### src/rtl/serial_link_arbiter_pkg.sv
// Shared constants and state encoding for the serial link arbiter.
package serial_link_arbiter_pkg;

  localparam int unsigned LenWidth     = 4;
  localparam int unsigned HdrWidth     = 1 + LenWidth;  // ID bit plus length field
  localparam int unsigned PayloadWidth = 16;
  localparam int unsigned IdxWidth     = 2;             // indexes the LenWidth header bits

  typedef enum logic [2:0] {
    StIdle,
    StId,
    StLen,
    StData,
    StGap
  } state_e;

endpackage

### src/rtl/frame_shifter.sv
// Frame datapath: latches the accepted frame, walks the length field MSB first
// and shifts the payload out LSB first while counting remaining payload bits.
module frame_shifter
  import serial_link_arbiter_pkg::*;
(
  input  logic                    clk,
  input  logic                    rst,
  input  logic                    load,
  input  logic                    load_id,
  input  logic [LenWidth-1:0]     load_len,
  input  logic [PayloadWidth-1:0] load_data,
  input  logic                    step_len,
  input  logic                    step_data,
  output logic                    id,
  output logic                    len_bit,
  output logic                    data_bit,
  output logic                    idx_zero,
  output logic                    len_zero,
  output logic                    cnt_last,
  output logic [LenWidth-1:0]     cnt_out
);

  logic                    id_q;
  logic [LenWidth-1:0]     len_q;
  logic [PayloadWidth-1:0] data_q;
  logic [IdxWidth-1:0]     idx_q;
  logic [LenWidth-1:0]     cnt_q;

  // Latch on acceptance, then advance the header index or payload on each step.
  // The header index is primed at load so it already points at the length MSB in LEN.
  always_ff @(posedge clk) begin
    if (rst) begin
      id_q   <= 1'b0;
      len_q  <= '0;
      data_q <= '0;
      idx_q  <= '0;
      cnt_q  <= '0;
    end else if (load) begin
      id_q   <= load_id;
      len_q  <= load_len;
      data_q <= load_data;
      idx_q  <= IdxWidth'(LenWidth - 1);
      cnt_q  <= load_len;
    end else begin
      if (step_len) begin
        idx_q <= idx_q - 1'b1;
      end
      if (step_data) begin
        data_q <= data_q >> 1;
        cnt_q  <= cnt_q - 1'b1;
      end
    end
  end

  assign id       = id_q;
  assign len_bit  = len_q[idx_q];
  assign data_bit = data_q[0];
  assign idx_zero = (idx_q == '0);
  assign len_zero = (len_q == '0);
  assign cnt_last = (cnt_q == LenWidth'(1));
  assign cnt_out  = cnt_q;

endmodule

### src/rtl/serial_link_arbiter.sv
// Two-source round-robin arbiter that serialises one frame at a time:
// ID bit, 4-bit length MSB first, then the payload LSB first, then one gap step.
module serial_link_arbiter
  import serial_link_arbiter_pkg::*;
(
  input  logic                    clk,
  input  logic                    rst,
  input  logic                    tick,
  input  logic                    req0,
  input  logic                    req1,
  input  logic [LenWidth-1:0]     len0,
  input  logic [LenWidth-1:0]     len1,
  input  logic [PayloadWidth-1:0] data0,
  input  logic [PayloadWidth-1:0] data1,
  output logic                    grant0,
  output logic                    grant1,
  output logic                    serOut,
  output logic                    serOutValid,
  output logic                    busy,
  output logic [LenWidth-1:0]     cnt_out
);

  state_e state_q;
  logic   last_grant_q;
  logic   accept;
  logic   winner;
  logic   sh_id;
  logic   sh_len_bit;
  logic   sh_data_bit;
  logic   sh_idx_zero;
  logic   sh_len_zero;
  logic   sh_cnt_last;

  // Round-robin only matters under contention; a lone requester always wins.
  assign accept = tick && (state_q == StIdle) && (req0 || req1);
  assign winner = (req0 && req1) ? ~last_grant_q : req1;

  frame_shifter u_frame_shifter (
    .clk       (clk),
    .rst       (rst),
    .load      (accept),
    .load_id   (winner),
    .load_len  (winner ? len1 : len0),
    .load_data (winner ? data1 : data0),
    .step_len  (tick && (state_q == StLen)),
    .step_data (tick && (state_q == StData)),
    .id        (sh_id),
    .len_bit   (sh_len_bit),
    .data_bit  (sh_data_bit),
    .idx_zero  (sh_idx_zero),
    .len_zero  (sh_len_zero),
    .cnt_last  (sh_cnt_last),
    .cnt_out   (cnt_out)
  );

  // Frame sequencing FSM with registered grant, busy and valid outputs.
  always_ff @(posedge clk) begin
    if (rst) begin
      state_q      <= StIdle;
      last_grant_q <= 1'b1;
      grant0       <= 1'b0;
      grant1       <= 1'b0;
      busy         <= 1'b0;
      serOutValid  <= 1'b0;
    end else begin
      grant0 <= 1'b0;
      grant1 <= 1'b0;
      if (tick) begin
        unique case (state_q)
          StIdle: begin
            if (accept) begin
              state_q      <= StId;
              last_grant_q <= winner;
              grant0       <= ~winner;
              grant1       <= winner;
              busy         <= 1'b1;
              serOutValid  <= 1'b1;
            end
          end
          StId: state_q <= StLen;
          StLen: begin
            if (sh_idx_zero) begin
              if (sh_len_zero) begin
                state_q     <= StGap;
                serOutValid <= 1'b0;
              end else begin
                state_q <= StData;
              end
            end
          end
          StData: begin
            if (sh_cnt_last) begin
              state_q     <= StGap;
              serOutValid <= 1'b0;
            end
          end
          StGap: begin
            state_q <= StIdle;
            busy    <= 1'b0;
          end
          default: state_q <= StIdle;
        endcase
      end
    end
  end

  // Serial bit is a pure decode of registered state, forced low outside a frame.
  always_comb begin
    serOut = 1'b0;
    unique case (state_q)
      StId:    serOut = sh_id;
      StLen:   serOut = sh_len_bit;
      StData:  serOut = sh_data_bit;
      default: serOut = 1'b0;
    endcase
  end

endmodule

### config.mk
export PLATFORM = asap7
export DESIGN_NAME = serial_link_arbiter
export DESIGN_NICKNAME = d
export VERILOG_FILES = /design/src/rtl/serial_link_arbiter_pkg.sv /design/src/rtl/frame_shifter.sv /design/src/rtl/serial_link_arbiter.sv
export SDC_FILE = /design/constraint.sdc
export NUM_CORES = 1
export LEC_CHECK = 0
export BUFFER_PORTS_ARGS = -buffer_cell BUFx3_ASAP7_75t_R
export CAP_MARGIN = 15
export CORE_ASPECT_RATIO = 0.5
export CORE_MARGIN = 1
export CORE_UTILIZATION = 59
export CORNER = TC
export CTS_CLUSTER_DIAMETER = 30
export CTS_CLUSTER_SIZE = 24
export DETAILED_ROUTE_END_ITERATION = 16
export GPL_ROUTABILITY_DRIVEN = 0
export HOLD_SLACK_MARGIN = 6.0
export PLACE_DENSITY = 0.86
export SETUP_SLACK_MARGIN = 30.0
export SKIP_LAST_GASP = 1
export SYNTH_ARGS = -nofsm -noshare
export SYNTH_HDL_FRONTEND = slang
export SYNTH_HIERARCHICAL = 1
export SYNTH_MINIMUM_KEEP_SIZE = 0
export SYNTH_SLANG_ARGS = --single-unit
### constraint.sdc
# times in ps, capacitances in fF
create_clock -name clk -period 870 [get_ports clk]
set_clock_uncertainty 10 [all_clocks]
set_input_delay 87 -clock clk [delete_from_list [all_inputs] [get_ports clk]]
set_output_delay 87 -clock clk [all_outputs]
set_load 1 [all_outputs]
* After elaboration in Yosys (flattened, before gate mapping)
Index checks and enable logic that the tools add are counted.
** Cells by class
- Add/sub/neg operators :: 2
- Bitwise operators :: 5
- Equality and inequality tests :: 9
- Reduce and logical (&&, ||, !) cells :: 18
- Mux-type cells :: 23
- $lt $le $gt $ge :: 1
** Operators with widths (number)
- $mux W16 :: 3
- $mux W3 :: 4
- $mux W4 :: 3
- $pmux W3 S4 :: 1
- $ne A2 B2 Y1 const B :: 4
- $eq A3 B2 Y1 const B :: 2
- $mux W1 :: 6
- $pmux W1 S3 :: 2
- $reduce_and A3 Y1 :: 2
- $reduce_and A6 Y1 :: 1
- $reduce_bool A2 Y1 :: 3
- $logic_and A1 B1 Y1 :: 5
- $not A1 Y1 :: 5
- $eq A4 B1 Y1 const B :: 1
- $logic_not A4 Y1 :: 1
- $mux W2 :: 2
- $reduce_and A4 Y1 :: 1
- $reduce_or A4 Y1 :: 1
- $sub A4 B1 Y4 const B :: 1
- $eq A3 B1 Y1 const B :: 1
- $eq A3 B3 Y1 const B :: 1
- $logic_not A3 Y1 :: 1
- $lt A2 B3 Y1 const B :: 1
- $reduce_bool A3 Y1 :: 1
- 5 further kinds :: 5
** Storage, ports and cells
- Input bits :: 45
- Word-level logic and storage cells :: 69
- Register bits :: 35
- Output and inout port bits :: 9

* Logic depth before layout (Yosys ltp)
Gate-level depths: netlist (run 1).
- Depth in word-level cells :: 5
- Depth in mapped cells :: 9

* Cells and area by module
Netlist (run 1), hierarchy kept.
** Modules (own cells, without submodules)
- frame_shifter :: cells each 165, area an instance 20.747 sq um, times used 1
- serial_link_arbiter :: cells each 103, area an instance 10.498 sq um, times used 1

* Worst setup path before layout (run 1)
No wires, ideal clock.
- Path kind :: register to register
- Start point :: register state_q[1]
- End point :: register u_frame_shifter.cnt_q[3], in the netlist u_frame_shifter/cnt_out[3]
- Setup time :: 20.1 ps
- Cell stages (with the launch flop) :: 8
- Buffers on the path :: 1
- Slack :: 576.5 ps
- Clock period less this slack :: 293.5 ps
- Arrival :: 263.4 ps
- Cell sequence :: DFFHQNx1 -> INVx1 -> AND2x2 -> AND3x1 -> BUFx12f -> AND4x1 -> XNOR2x1 -> OA211x2
** On the way
- Longest elaborated chain between the ends :: 4
- Elaborated cells between the ends (all ways) :: 7
- Classes of those cells :: eq/ne: 1; mux: 1; reduce/logical: 5
** Ends and longest elaborated chain
- start, declared :: RTL line serial_link_arbiter.sv:23 : state_e state_q;
- start signal, assigned :: RTL line serial_link_arbiter.sv:59 : state_q <= StIdle;
- start signal, assigned :: RTL line serial_link_arbiter.sv:72 : state_q <= StId;
- start signal, assigned :: RTL line serial_link_arbiter.sv:80 : StId: state_q <= StLen;
- $logic_not A3 Y1 :: RTL line serial_link_arbiter.sv:35 : assign accept = tick && (state_q == StIdle) && (req0 || req1);
- $logic_and A1 B1 Y1 (2 in a row) :: RTL line serial_link_arbiter.sv:35
- $mux W4 / $reduce_bool A2 Y1 (equally long branches)
- end signal, assigned :: RTL line frame_shifter.sv:43 : cnt_q <= load_len;
- end signal, assigned :: RTL line frame_shifter.sv:50 : cnt_q <= cnt_q - 1'b1;
- end, declared :: RTL line frame_shifter.sv:27 : logic [LenWidth-1:0] cnt_q;
Parallel ways exist; a longest one is shown, timed or not.
A chain may end at the register's enable or synchronous reset.

* Worst setup path in the final report (run 1)
- Start point :: register state_q[0]
- End point :: register u_frame_shifter.cnt_q[2], in the netlist u_frame_shifter/cnt_out[2]
The elaborated chain is that of the path after synthesis.

==> metrics, run 1 <==
ys async rst share 0; R2R Path End u_frame_shifter/cnt_out[2]; max-slew violations 0; Post-CTS Setup Bufs 0; pwr/cell area about 3600 nW/um^2; reg2reg start state_q[0]; RSZ-0062 raised after global routing false; YS warnings 33; Hold EP u_frame_shifter/data_q[15]; DR vias between 2000 and 2500; Root Driver BUFx2; CP max FO 35; clock buffer count from CTS 5; Via density between 6 and 7; CP Capture Type flip-flop; crit path DAT about 440 ps; Core ar. ~50 um^2; post-synthesis sequential area ratio 0.327; Tightest Pin Transition 158 ps; area leader, netlist DFFHQNx1; Worst R2R Path Depth 5; syn_nets 313; die area 87.8 um^2; top cells by count, synth 40 x AND2x2, 37 x INVx1, 35 x DFFHQNx1, 29 x AO21x1; Area growth syn-to-layout 14.7%; wire length on M3 between 200 and 250 um; Main synth FF type DFFHQNx1; Layout Nets between 300 and 400; dominant cells by area after synthesis DFFHQNx1 33%, AND2x2 11%, OA211x2 9.0%; 1st-iter DRT viols 67; TritonRoute pass-1 iters 4; wire length on M2 198 um; final period utilization 0.459; Site Rows 18; CTS tree built; Hold Crit Class in -> reg; Total Routed Length 516 um; Initial Util 0.627; count leader, synth AND2x2; clock-pin slew on the worst setup and hold paths 35 ps; Synth Register Bits 35; share of cells above drive strength 1 0.498; leak pwr 35.4 nW; die width between 10 and 15 um; Slew headroom 0.507; setup TNS 0 ps; Antenna Cells 0; Crit Path Class reg -> reg; final hold viol count 0; Worst Min Path Start rst; WL/cell between 1 and 1.5 um; largest net degree at the start of global routing 36; placed instance area ~35 um^2; post-CTS resize count 0; area of all placed cells without fillers 35.8 um^2; H-tree level count 2; DRC viols 0; Maximum Capacitance Violations 0; Post-CTS Hold Fix Bufs 0; GRT overflow 0; Max clock buf depth 2; IR Drop Worst-Case VDD a little under 2 mV; endpoints failing setup 0; Port Buffers 53; clk sinks 35; Critical Path Start Type flip-flop; Total Routing Usage GR 0.0774; synthesized cell area roughly 31 um^2; M4 wire len 54 um; Mapped Cells 268; Yosys top cell area share 0.327; syn_area_per_cell ~0.12 um^2; Hold Path Depth 2; hold slack 43.8 ps; Distinct cells, synth 28; fin crit period ~400 ps; outcome completed; I/O pins 54; Die Span Y around 7.1 um; dpl hpwl ~400 um; worst skew pair latency 52 ps; Worst R2R Setup Slack ~470 ps; Peak Freq 2500 MHz; vias in the first global route between 2000 and 2500; antenna-violating nets left 0; WP data required around 900 ps; first-pass GRT wire length just under 900 um
==> worst max-delay path, cell delays in order (launching register included) <==
cell and delay, ps:
DFFHQNx1 80, AND3x1 35, OA211x2 78, INVx1 83
OA211x2 69, AO32x2 37
==> kinds of logic after synthesis <==
group | synth area share
AOI/OAI and AO/OA | 0.272
xor gates and xnor gates | 0.0210
buffers and inverters | 0.116
DFF | 0.327
and+or+nand+nor | 0.265
==> registers in the layout, summed over array words and instances, names as in the netlist <==
name and cells:
u_frame_shifter/data_q 16, u_frame_shifter/cnt_out 4, u_frame_shifter/len_q 4, state_q 3, u_frame_shifter/idx_q 2, busy 1
grant0 1, grant1 1, last_grant_q 1, serOutValid 1, u_frame_shifter/id 1
==> power by group <==
part	total, W	internal (W)	switching [W]
Sequential	0.0000595	0.0000549	0.00000461
Combinational	0.0000383	0.0000224	0.0000159
Clock	0.0000299	0.0000132	0.0000166
==> per-layer routing <==
metal / up-vias / part of all wire / global-route usage
M2: 1104 / 0.38 / 0.167
M5: 0 / 0.060 / 0.0314
M6: 0 / 0 / 0
M7: - / 0 / 0
M4: 32 / 0.10 / 0.0352
M3: 124 / 0.45 / 0.147
M1: 968 / - / -
==> stage by stage <==
| stage | power (W) | worst slack [ps] | std cells | utilization |
|---|---|---|---|---|
| 2_1_floorplan | 0.0000932 | 576 | 268 | - |
| 6_report | 0.000128 | 471 | 349 | 0.718 |
| 3_3_place_gp | 0.0000993 | 444 | 341 | 0.703 |
| 4_1_cts | 0.000128 | 476 | 349 | 0.718 |
| 5_1_grt | 0.000132 | 458 | 349 | 0.718 |
| 3_5_place_dp | 0.000100 | 440 | 341 | 0.703 |
==> layout make-up <==
class                           count  area [um^2]
Sequential cell                    35         10.2
Timing Repair Buffer               54         4.72
Fill cell                         326         14.0
Clock buffer                        7        0.685
Clock inverter                      1       0.0729
Tap cell                           36         1.05
Inverter                           38         1.68
Multi-Input combinational cell    178         17.4
==> placed cells by master (no fill, tap or decap), types with 2 or more instances in the layout <==
master,n
OR3x1,3
BUFx3,54
NAND2x1,24
OR2x2,3
AO21x1,29
INVx1,37
DFFHQNx1,35
AOI21x1,3
OA21x2,21
OAI21x1,2
BUFx2,5
NOR2x1,7
AND3x1,7
OA211x2,24
AND4x1,5
XNOR2x2,2
AND2x2,40
==> worst max-delay path by stage <==
stage | startpoint | to | slack, ps | cells after the start
finish | state_q[0] | u_frame_shifter/cnt_out[2] | 471 | 5
CTS | state_q[0] | u_frame_shifter/cnt_out[2] | 476 | 5
global placement | req0 | u_frame_shifter/len_q[3] | 444 | 8
floorplan | state_q[1] | u_frame_shifter/cnt_out[3] | 576 | 7
global route | state_q[0] | u_frame_shifter/cnt_out[2] | 458 | 5
detailed placement | req0 | u_frame_shifter/len_q[3] | 440 | 8
Note: power is estimated with default switching activity, not from simulation.
==> run 2, diff against run 1 <==
--- a/config.mk
+++ b/config.mk
@@ -9,14 +9,14 @@
 export CAP_MARGIN = 15
 export CORE_ASPECT_RATIO = 0.5
 export CORE_MARGIN = 1
-export CORE_UTILIZATION = 59
+export CORE_UTILIZATION = 50
 export CORNER = TC
 export CTS_CLUSTER_DIAMETER = 30
 export CTS_CLUSTER_SIZE = 24
 export DETAILED_ROUTE_END_ITERATION = 16
 export GPL_ROUTABILITY_DRIVEN = 0
 export HOLD_SLACK_MARGIN = 6.0
-export PLACE_DENSITY = 0.86
+export PLACE_DENSITY = 0.78
 export SETUP_SLACK_MARGIN = 30.0
 export SKIP_LAST_GASP = 1
 export SYNTH_ARGS = -nofsm -noshare
==> constraint.sdc (replaced) <==
# times in ps, capacitances in fF
create_clock -name clk -period 360 [get_ports clk]
set_clock_uncertainty 10 [all_clocks]
set_input_delay 36 -clock clk [delete_from_list [all_inputs] [get_ports clk]]
set_output_delay 36 -clock clk [all_outputs]
set_load 1 [all_outputs]
==> metrics, run 2 (synthesized netlist as in run 1, its figures left out) <==
fin crit period ~320 ps; Max clock buf depth 2; busiest grt layer M2; max FFs per register 16; antenna-violating nets left 0; max-slew violations 0; Peak Freq 3130 MHz; M3 usage 0.139; most common cell after layout, fill and taps aside BUFx3; share of total power in the clock network 0.301; Logic pwr share 0.276; Reg power frac 0.423; Post-CTS Setup Bufs 0; largest net degree at the start of global routing 35; Buffers & Inverters on Critical Path 2; Total Routing Usage GR 0.0681; master of the slowest instance on the critical path DFFHQNx1; hold slack 8.32 ps; Power Internal between 0.0002 and 0.0003 W; wire length on M3 roughly 240 um; pwr/cell area just over 9000 nW/um^2; Root Driver BUFx4; CP top delay family compound AO/OA/AOI/OAI gates; Slew headroom 0.528; CTS tree built; WL/cell ~1.5 um; M4 wire len 41 um; die area 100 um^2; Net Sw Frac 0.263; die width approximately 13 um; Port Buffers 53; Die Span Y ~7.6 um; clock buffer count from CTS 5; RSZ-0062 raised after global routing false; pre-CTS setup slack 48.8 ps; CP max stage delay between 60 and 70 ps; final period utilization 0.888; leak pwr approximately 37 nW; CP max FO 5; IR Drop Worst-Case VDD around 4.1 mV; I/O pins 54; Critical Path Start Type flip-flop; Total Routed Length around 530 um; Via density about 6.4; setup TNS 0 ps; outcome completed; DR vias 2268; share of cells above drive strength 1 0.506; Antenna Cells 0; M2 usage 0.139; Core ar. around 60 um^2; commonest non-fill, non-tap cells in the layout 55 x BUFx3, 40 x AND2x2, 37 x INVx1; Initial Util 0.520; 1st-iter DRT viols 52; GR Layer Usage M4 0.0239; H-tree level count 2; Layout Nets 360; crit path DAT ~270 ps; Biggest register u_frame_shifter/data_q; GRT overflow 0; endpoints failing setup 0; dpl hpwl 405 um; final hold viol count 0; CP Cell Sequence INVx1 -> OA211x2 -> AO21x1 -> AND3x1 -> AO21x1 -> AND2x2 -> BUFx3; Crit Path Class reg -> out; Post-Route Utilization 0.611; Tightest Pin Transition 151 ps; TritonRoute pass-1 iters 4; clk sinks 35; Worst R2R Setup Slack between 40 and 50 ps; DRC viols 0; WP data required 314 ps; Hold Crit Class in -> reg; Site Rows 20; clock-pin slew on the worst setup and hold paths 22 ps; final worst slack 40.3 ps; Top cell by count, worst path AO21x1; Area growth syn-to-layout 17.4%; vias in the first global route between 2000 and 2500; switching power ~0.00009 W; Maximum Capacitance Violations 0; CP Capture Type primary output; worst skew pair latency between 50 and 60 ps; wire length on M2 207 um; first-pass GRT wire length around 900 um
run 2: path summary, 6_finish.rpt:
| path | start | end | depth (start not counted) |
|---|---|---|---|
| min | rst | serOutValid | 3 |
| max | u_frame_shifter/idx_q[0] | serOut | 7 |
| min reg2reg | serOutValid | serOutValid | 2 |
| max reg2reg | state_q[1] | u_frame_shifter/cnt_out[2] | 7 |
run 2: final cells by class:
class | instances | area, um^2
Multi-Input combinational cell | 178 | 17.4
Tap cell | 40 | 1.17
Fill cell | 336 | 23.4
Sequential cell | 35 | 10.2
Clock buffer | 8 | 1.18
Timing Repair Buffer | 57 | 5.03
Inverter | 38 | 1.68
run 2: power groups by stage:
stage               Sequential (W)  Combinational, W  Clock (W)
floorplan                 0.000148         0.0000776          0
global placement          0.000149         0.0000926          0
detailed placement        0.000149         0.0000938          0
CTS                       0.000144         0.0000943   0.000104
global route              0.000145         0.0000984   0.000107
finish                    0.000144         0.0000938   0.000102
run 2: repair_timing:
action,4_1_cts,5_1_grt
hold buffers,1,0
gates resized for setup,0,1
hold endpoints to repair,6,0
setup endpoints to repair,0,1
run 2: metrics by stage:
step / area [um^2] / total power (W) / std cells
4_1_cts: 36.7 / 0.000342 / 356
2_1_floorplan: 31.2 / 0.000225 / 268
6_report: 36.7 / 0.000340 / 356
3_5_place_dp: 35.4 / 0.000243 / 347
5_1_grt: 36.7 / 0.000350 / 356
3_3_place_gp: 35.4 / 0.000241 / 347
run 2: layer usage:
layer / vias to the layer above / part of all wire
M2: 1126 / 0.39
M4: 40 / 0.078
M7: - / 0
M1: 974 / -
M5: 0 / 0.072
M6: 0 / 0
M3: 128 / 0.46
run 2: worst register-to-register path: stages (launching register included):
cell      delay [ps]
DFFHQNx1          70
INVx1             34
AND2x2            34
AND3x1            33
BUFx6f            35
NAND3x1           23
OA211x2           36
AO32x2            36
==> run 3, diff against run 2 <==
--- a/config.mk
+++ b/config.mk
@@ -5,18 +5,19 @@
 export SDC_FILE = /design/constraint.sdc
 export NUM_CORES = 1
 export LEC_CHECK = 0
-export BUFFER_PORTS_ARGS = -buffer_cell BUFx3_ASAP7_75t_R
 export CAP_MARGIN = 15
+export CELL_PAD_IN_SITES_DETAIL_PLACEMENT = 0
+export CELL_PAD_IN_SITES_GLOBAL_PLACEMENT = 1
 export CORE_ASPECT_RATIO = 0.5
 export CORE_MARGIN = 1
-export CORE_UTILIZATION = 50
+export CORE_UTILIZATION = 43
 export CORNER = TC
 export CTS_CLUSTER_DIAMETER = 30
 export CTS_CLUSTER_SIZE = 24
 export DETAILED_ROUTE_END_ITERATION = 16
-export GPL_ROUTABILITY_DRIVEN = 0
+export DONT_BUFFER_PORTS = 1
 export HOLD_SLACK_MARGIN = 6.0
-export PLACE_DENSITY = 0.78
+export PLACE_DENSITY = 0.77
 export SETUP_SLACK_MARGIN = 30.0
 export SKIP_LAST_GASP = 1
 export SYNTH_ARGS = -nofsm -noshare
==> metrics, run 3 (synthesized netlist as in run 1, its figures left out) <==
Total Routing Usage GR 0.0610; clock-pin slew on the worst setup and hold paths between 20 and 25 ps; Hold Path Depth 2; M4 wire len around 33 um; Site Rows 22; setup TNS 0 ps; Maximum Capacitance Violations 0; Slew headroom 0.614; DRC viols 0; DR vias 2086; share of cells above drive strength 1 0.414; reg2reg start state_q[1]; Tightest Pin Transition approximately 120 ps; Biggest register u_frame_shifter/data_q; Peak Freq 3130 MHz; vias in the first global route between 2000 and 2500; most common cell after layout, fill and taps aside AND2x2; Worst R2R Path Depth 7; R2R Path End u_frame_shifter/cnt_out[2]; WL/cell 1.74 um; Worst R2R Setup Slack just over 40 ps; Core ar. between 70 and 80 um^2; Routability Congestion 0.493; Root Driver BUFx4; TritonRoute pass-1 iters 2; endpoints failing setup 0; Post-CTS Hold Fix Bufs 5; hold slack 7.79 ps; Worst Min Path Start rst; pwr/cell area between 10000 and 15000 nW/um^2; first-pass GRT wire length slightly below 900 um; CP Capture Type flip-flop; 1st-iter DRT viols between 70 and 80; GRT overflow 0; CTS tree built; clk sinks 35; Hold EP u_frame_shifter/data_q[14]; antenna-violating nets left 0; final period utilization 0.886; clock buffer count from CTS 5; die area 113 um^2; I/O pins 54; Critical Path Start Type flip-flop; Die Span Y about 8.0 um; Max clock buf depth 2; WP data required around 400 ps; Total Routed Length roughly 540 um; Area growth syn-to-layout 4.11%; largest net degree at the start of global routing 35; outcome completed; Port Buffers 0; Hold Crit Class in -> reg; dpl hpwl about 400 um; post-CTS resize count 0; Crit Path Class reg -> reg; wire length on M2 between 200 and 250 um; Layout Nets roughly 310; max-slew violations 0; RSZ-0062 raised after global routing false; crit path DAT ~360 ps; IR Drop Worst-Case VDD 3.50 mV; CP max FO 34; final hold viol count 0; die width about 14 um; Post-CTS Setup Bufs 0; wire length on M3 between 200 and 250 um; H-tree level count 2; max FFs per register 16; Antenna Cells 0; leak pwr 31.1 nW; Via density roughly 6.7; worst skew pair latency ~56 ps; fin crit period roughly 320 ps; fillcell total about 380; Initial Util 0.439; commonest non-fill, non-tap cells in the layout 40 x AND2x2, 37 x INVx1, 35 x DFFHQNx1
[run 3: cell count changes in the layout (fill, tap and decap cells not counted)]
cell | before | now
BUFx3 | 55 | 3
DFFHQNx2 | 1 | 0
BUFx2 | 1 | 5
DFFHQNx1 | 34 | 35
[run 3: layer usage]
layer / GRT usage / part of all wire / vias up
M4: 0.0251 / 0.061 / 42
M6: 0 / 0 / 0
M1: - / - / 879
M5: 0.0323 / 0.076 / 0
M7: 0 / 0 / -
M2: 0.129 / 0.41 / 1076
M3: 0.114 / 0.45 / 89
[run 3: power breakdown]
group          leakage [nW]  switching, W  internal (W)
combinational          21.7     0.0000364     0.0000437
clock                  1.59     0.0000403     0.0000628
sequential             7.82     0.0000109      0.000133
[run 3: area by class of cell]
class,count,area [um^2],area share
inverters,38,1.68,0.0515
multi-input cells,178,17.4,0.535
flip-flops and latches,35,10.2,0.314
well taps,44,1.28,0.0394
repair buffers,9,0.773,0.0238
clock buffers,8,1.18,0.0363
[run 3: critical path, cell delays in order (launching register included)]
cell and delay, ps:
DFFHQNx1 70, INVx1 32, AND2x2 33, AND3x1 33
BUFx6f 36, NAND3x1 21, OA211x2 36, AO32x2 36
[run 3: stage by stage]
stage / std cells / instance area (um^2) / utilization / setup WS [ps] / total power (W)
2_1_floorplan: 268 / 31.2 / - / 66.5 / 0.000225
3_5_place_dp: 299 / 31.0 / 0.435 / 49.0 / 0.000227
5_1_grt: 312 / 32.5 / 0.457 / 34.1 / 0.000338
4_1_cts: 312 / 32.5 / 0.457 / 44.6 / 0.000329
3_3_place_gp: 299 / 31.0 / 0.435 / 54.6 / 0.000226
6_report: 312 / 32.5 / 0.457 / 41.0 / 0.000327
[run 3: how the worst max path moves through the flow]
stage	endpoint	slack (ps)	start
after detailed placement	u_frame_shifter/cnt_out[2]	49	state_q[1]
after global placement	u_frame_shifter/cnt_out[2]	55	state_q[1]
after global routing	u_frame_shifter/cnt_out[2]	34	state_q[1]
final	u_frame_shifter/cnt_out[2]	41	state_q[1]
after floorplan	u_frame_shifter/cnt_out[3]	66	state_q[1]
after CTS	u_frame_shifter/cnt_out[2]	45	state_q[1]
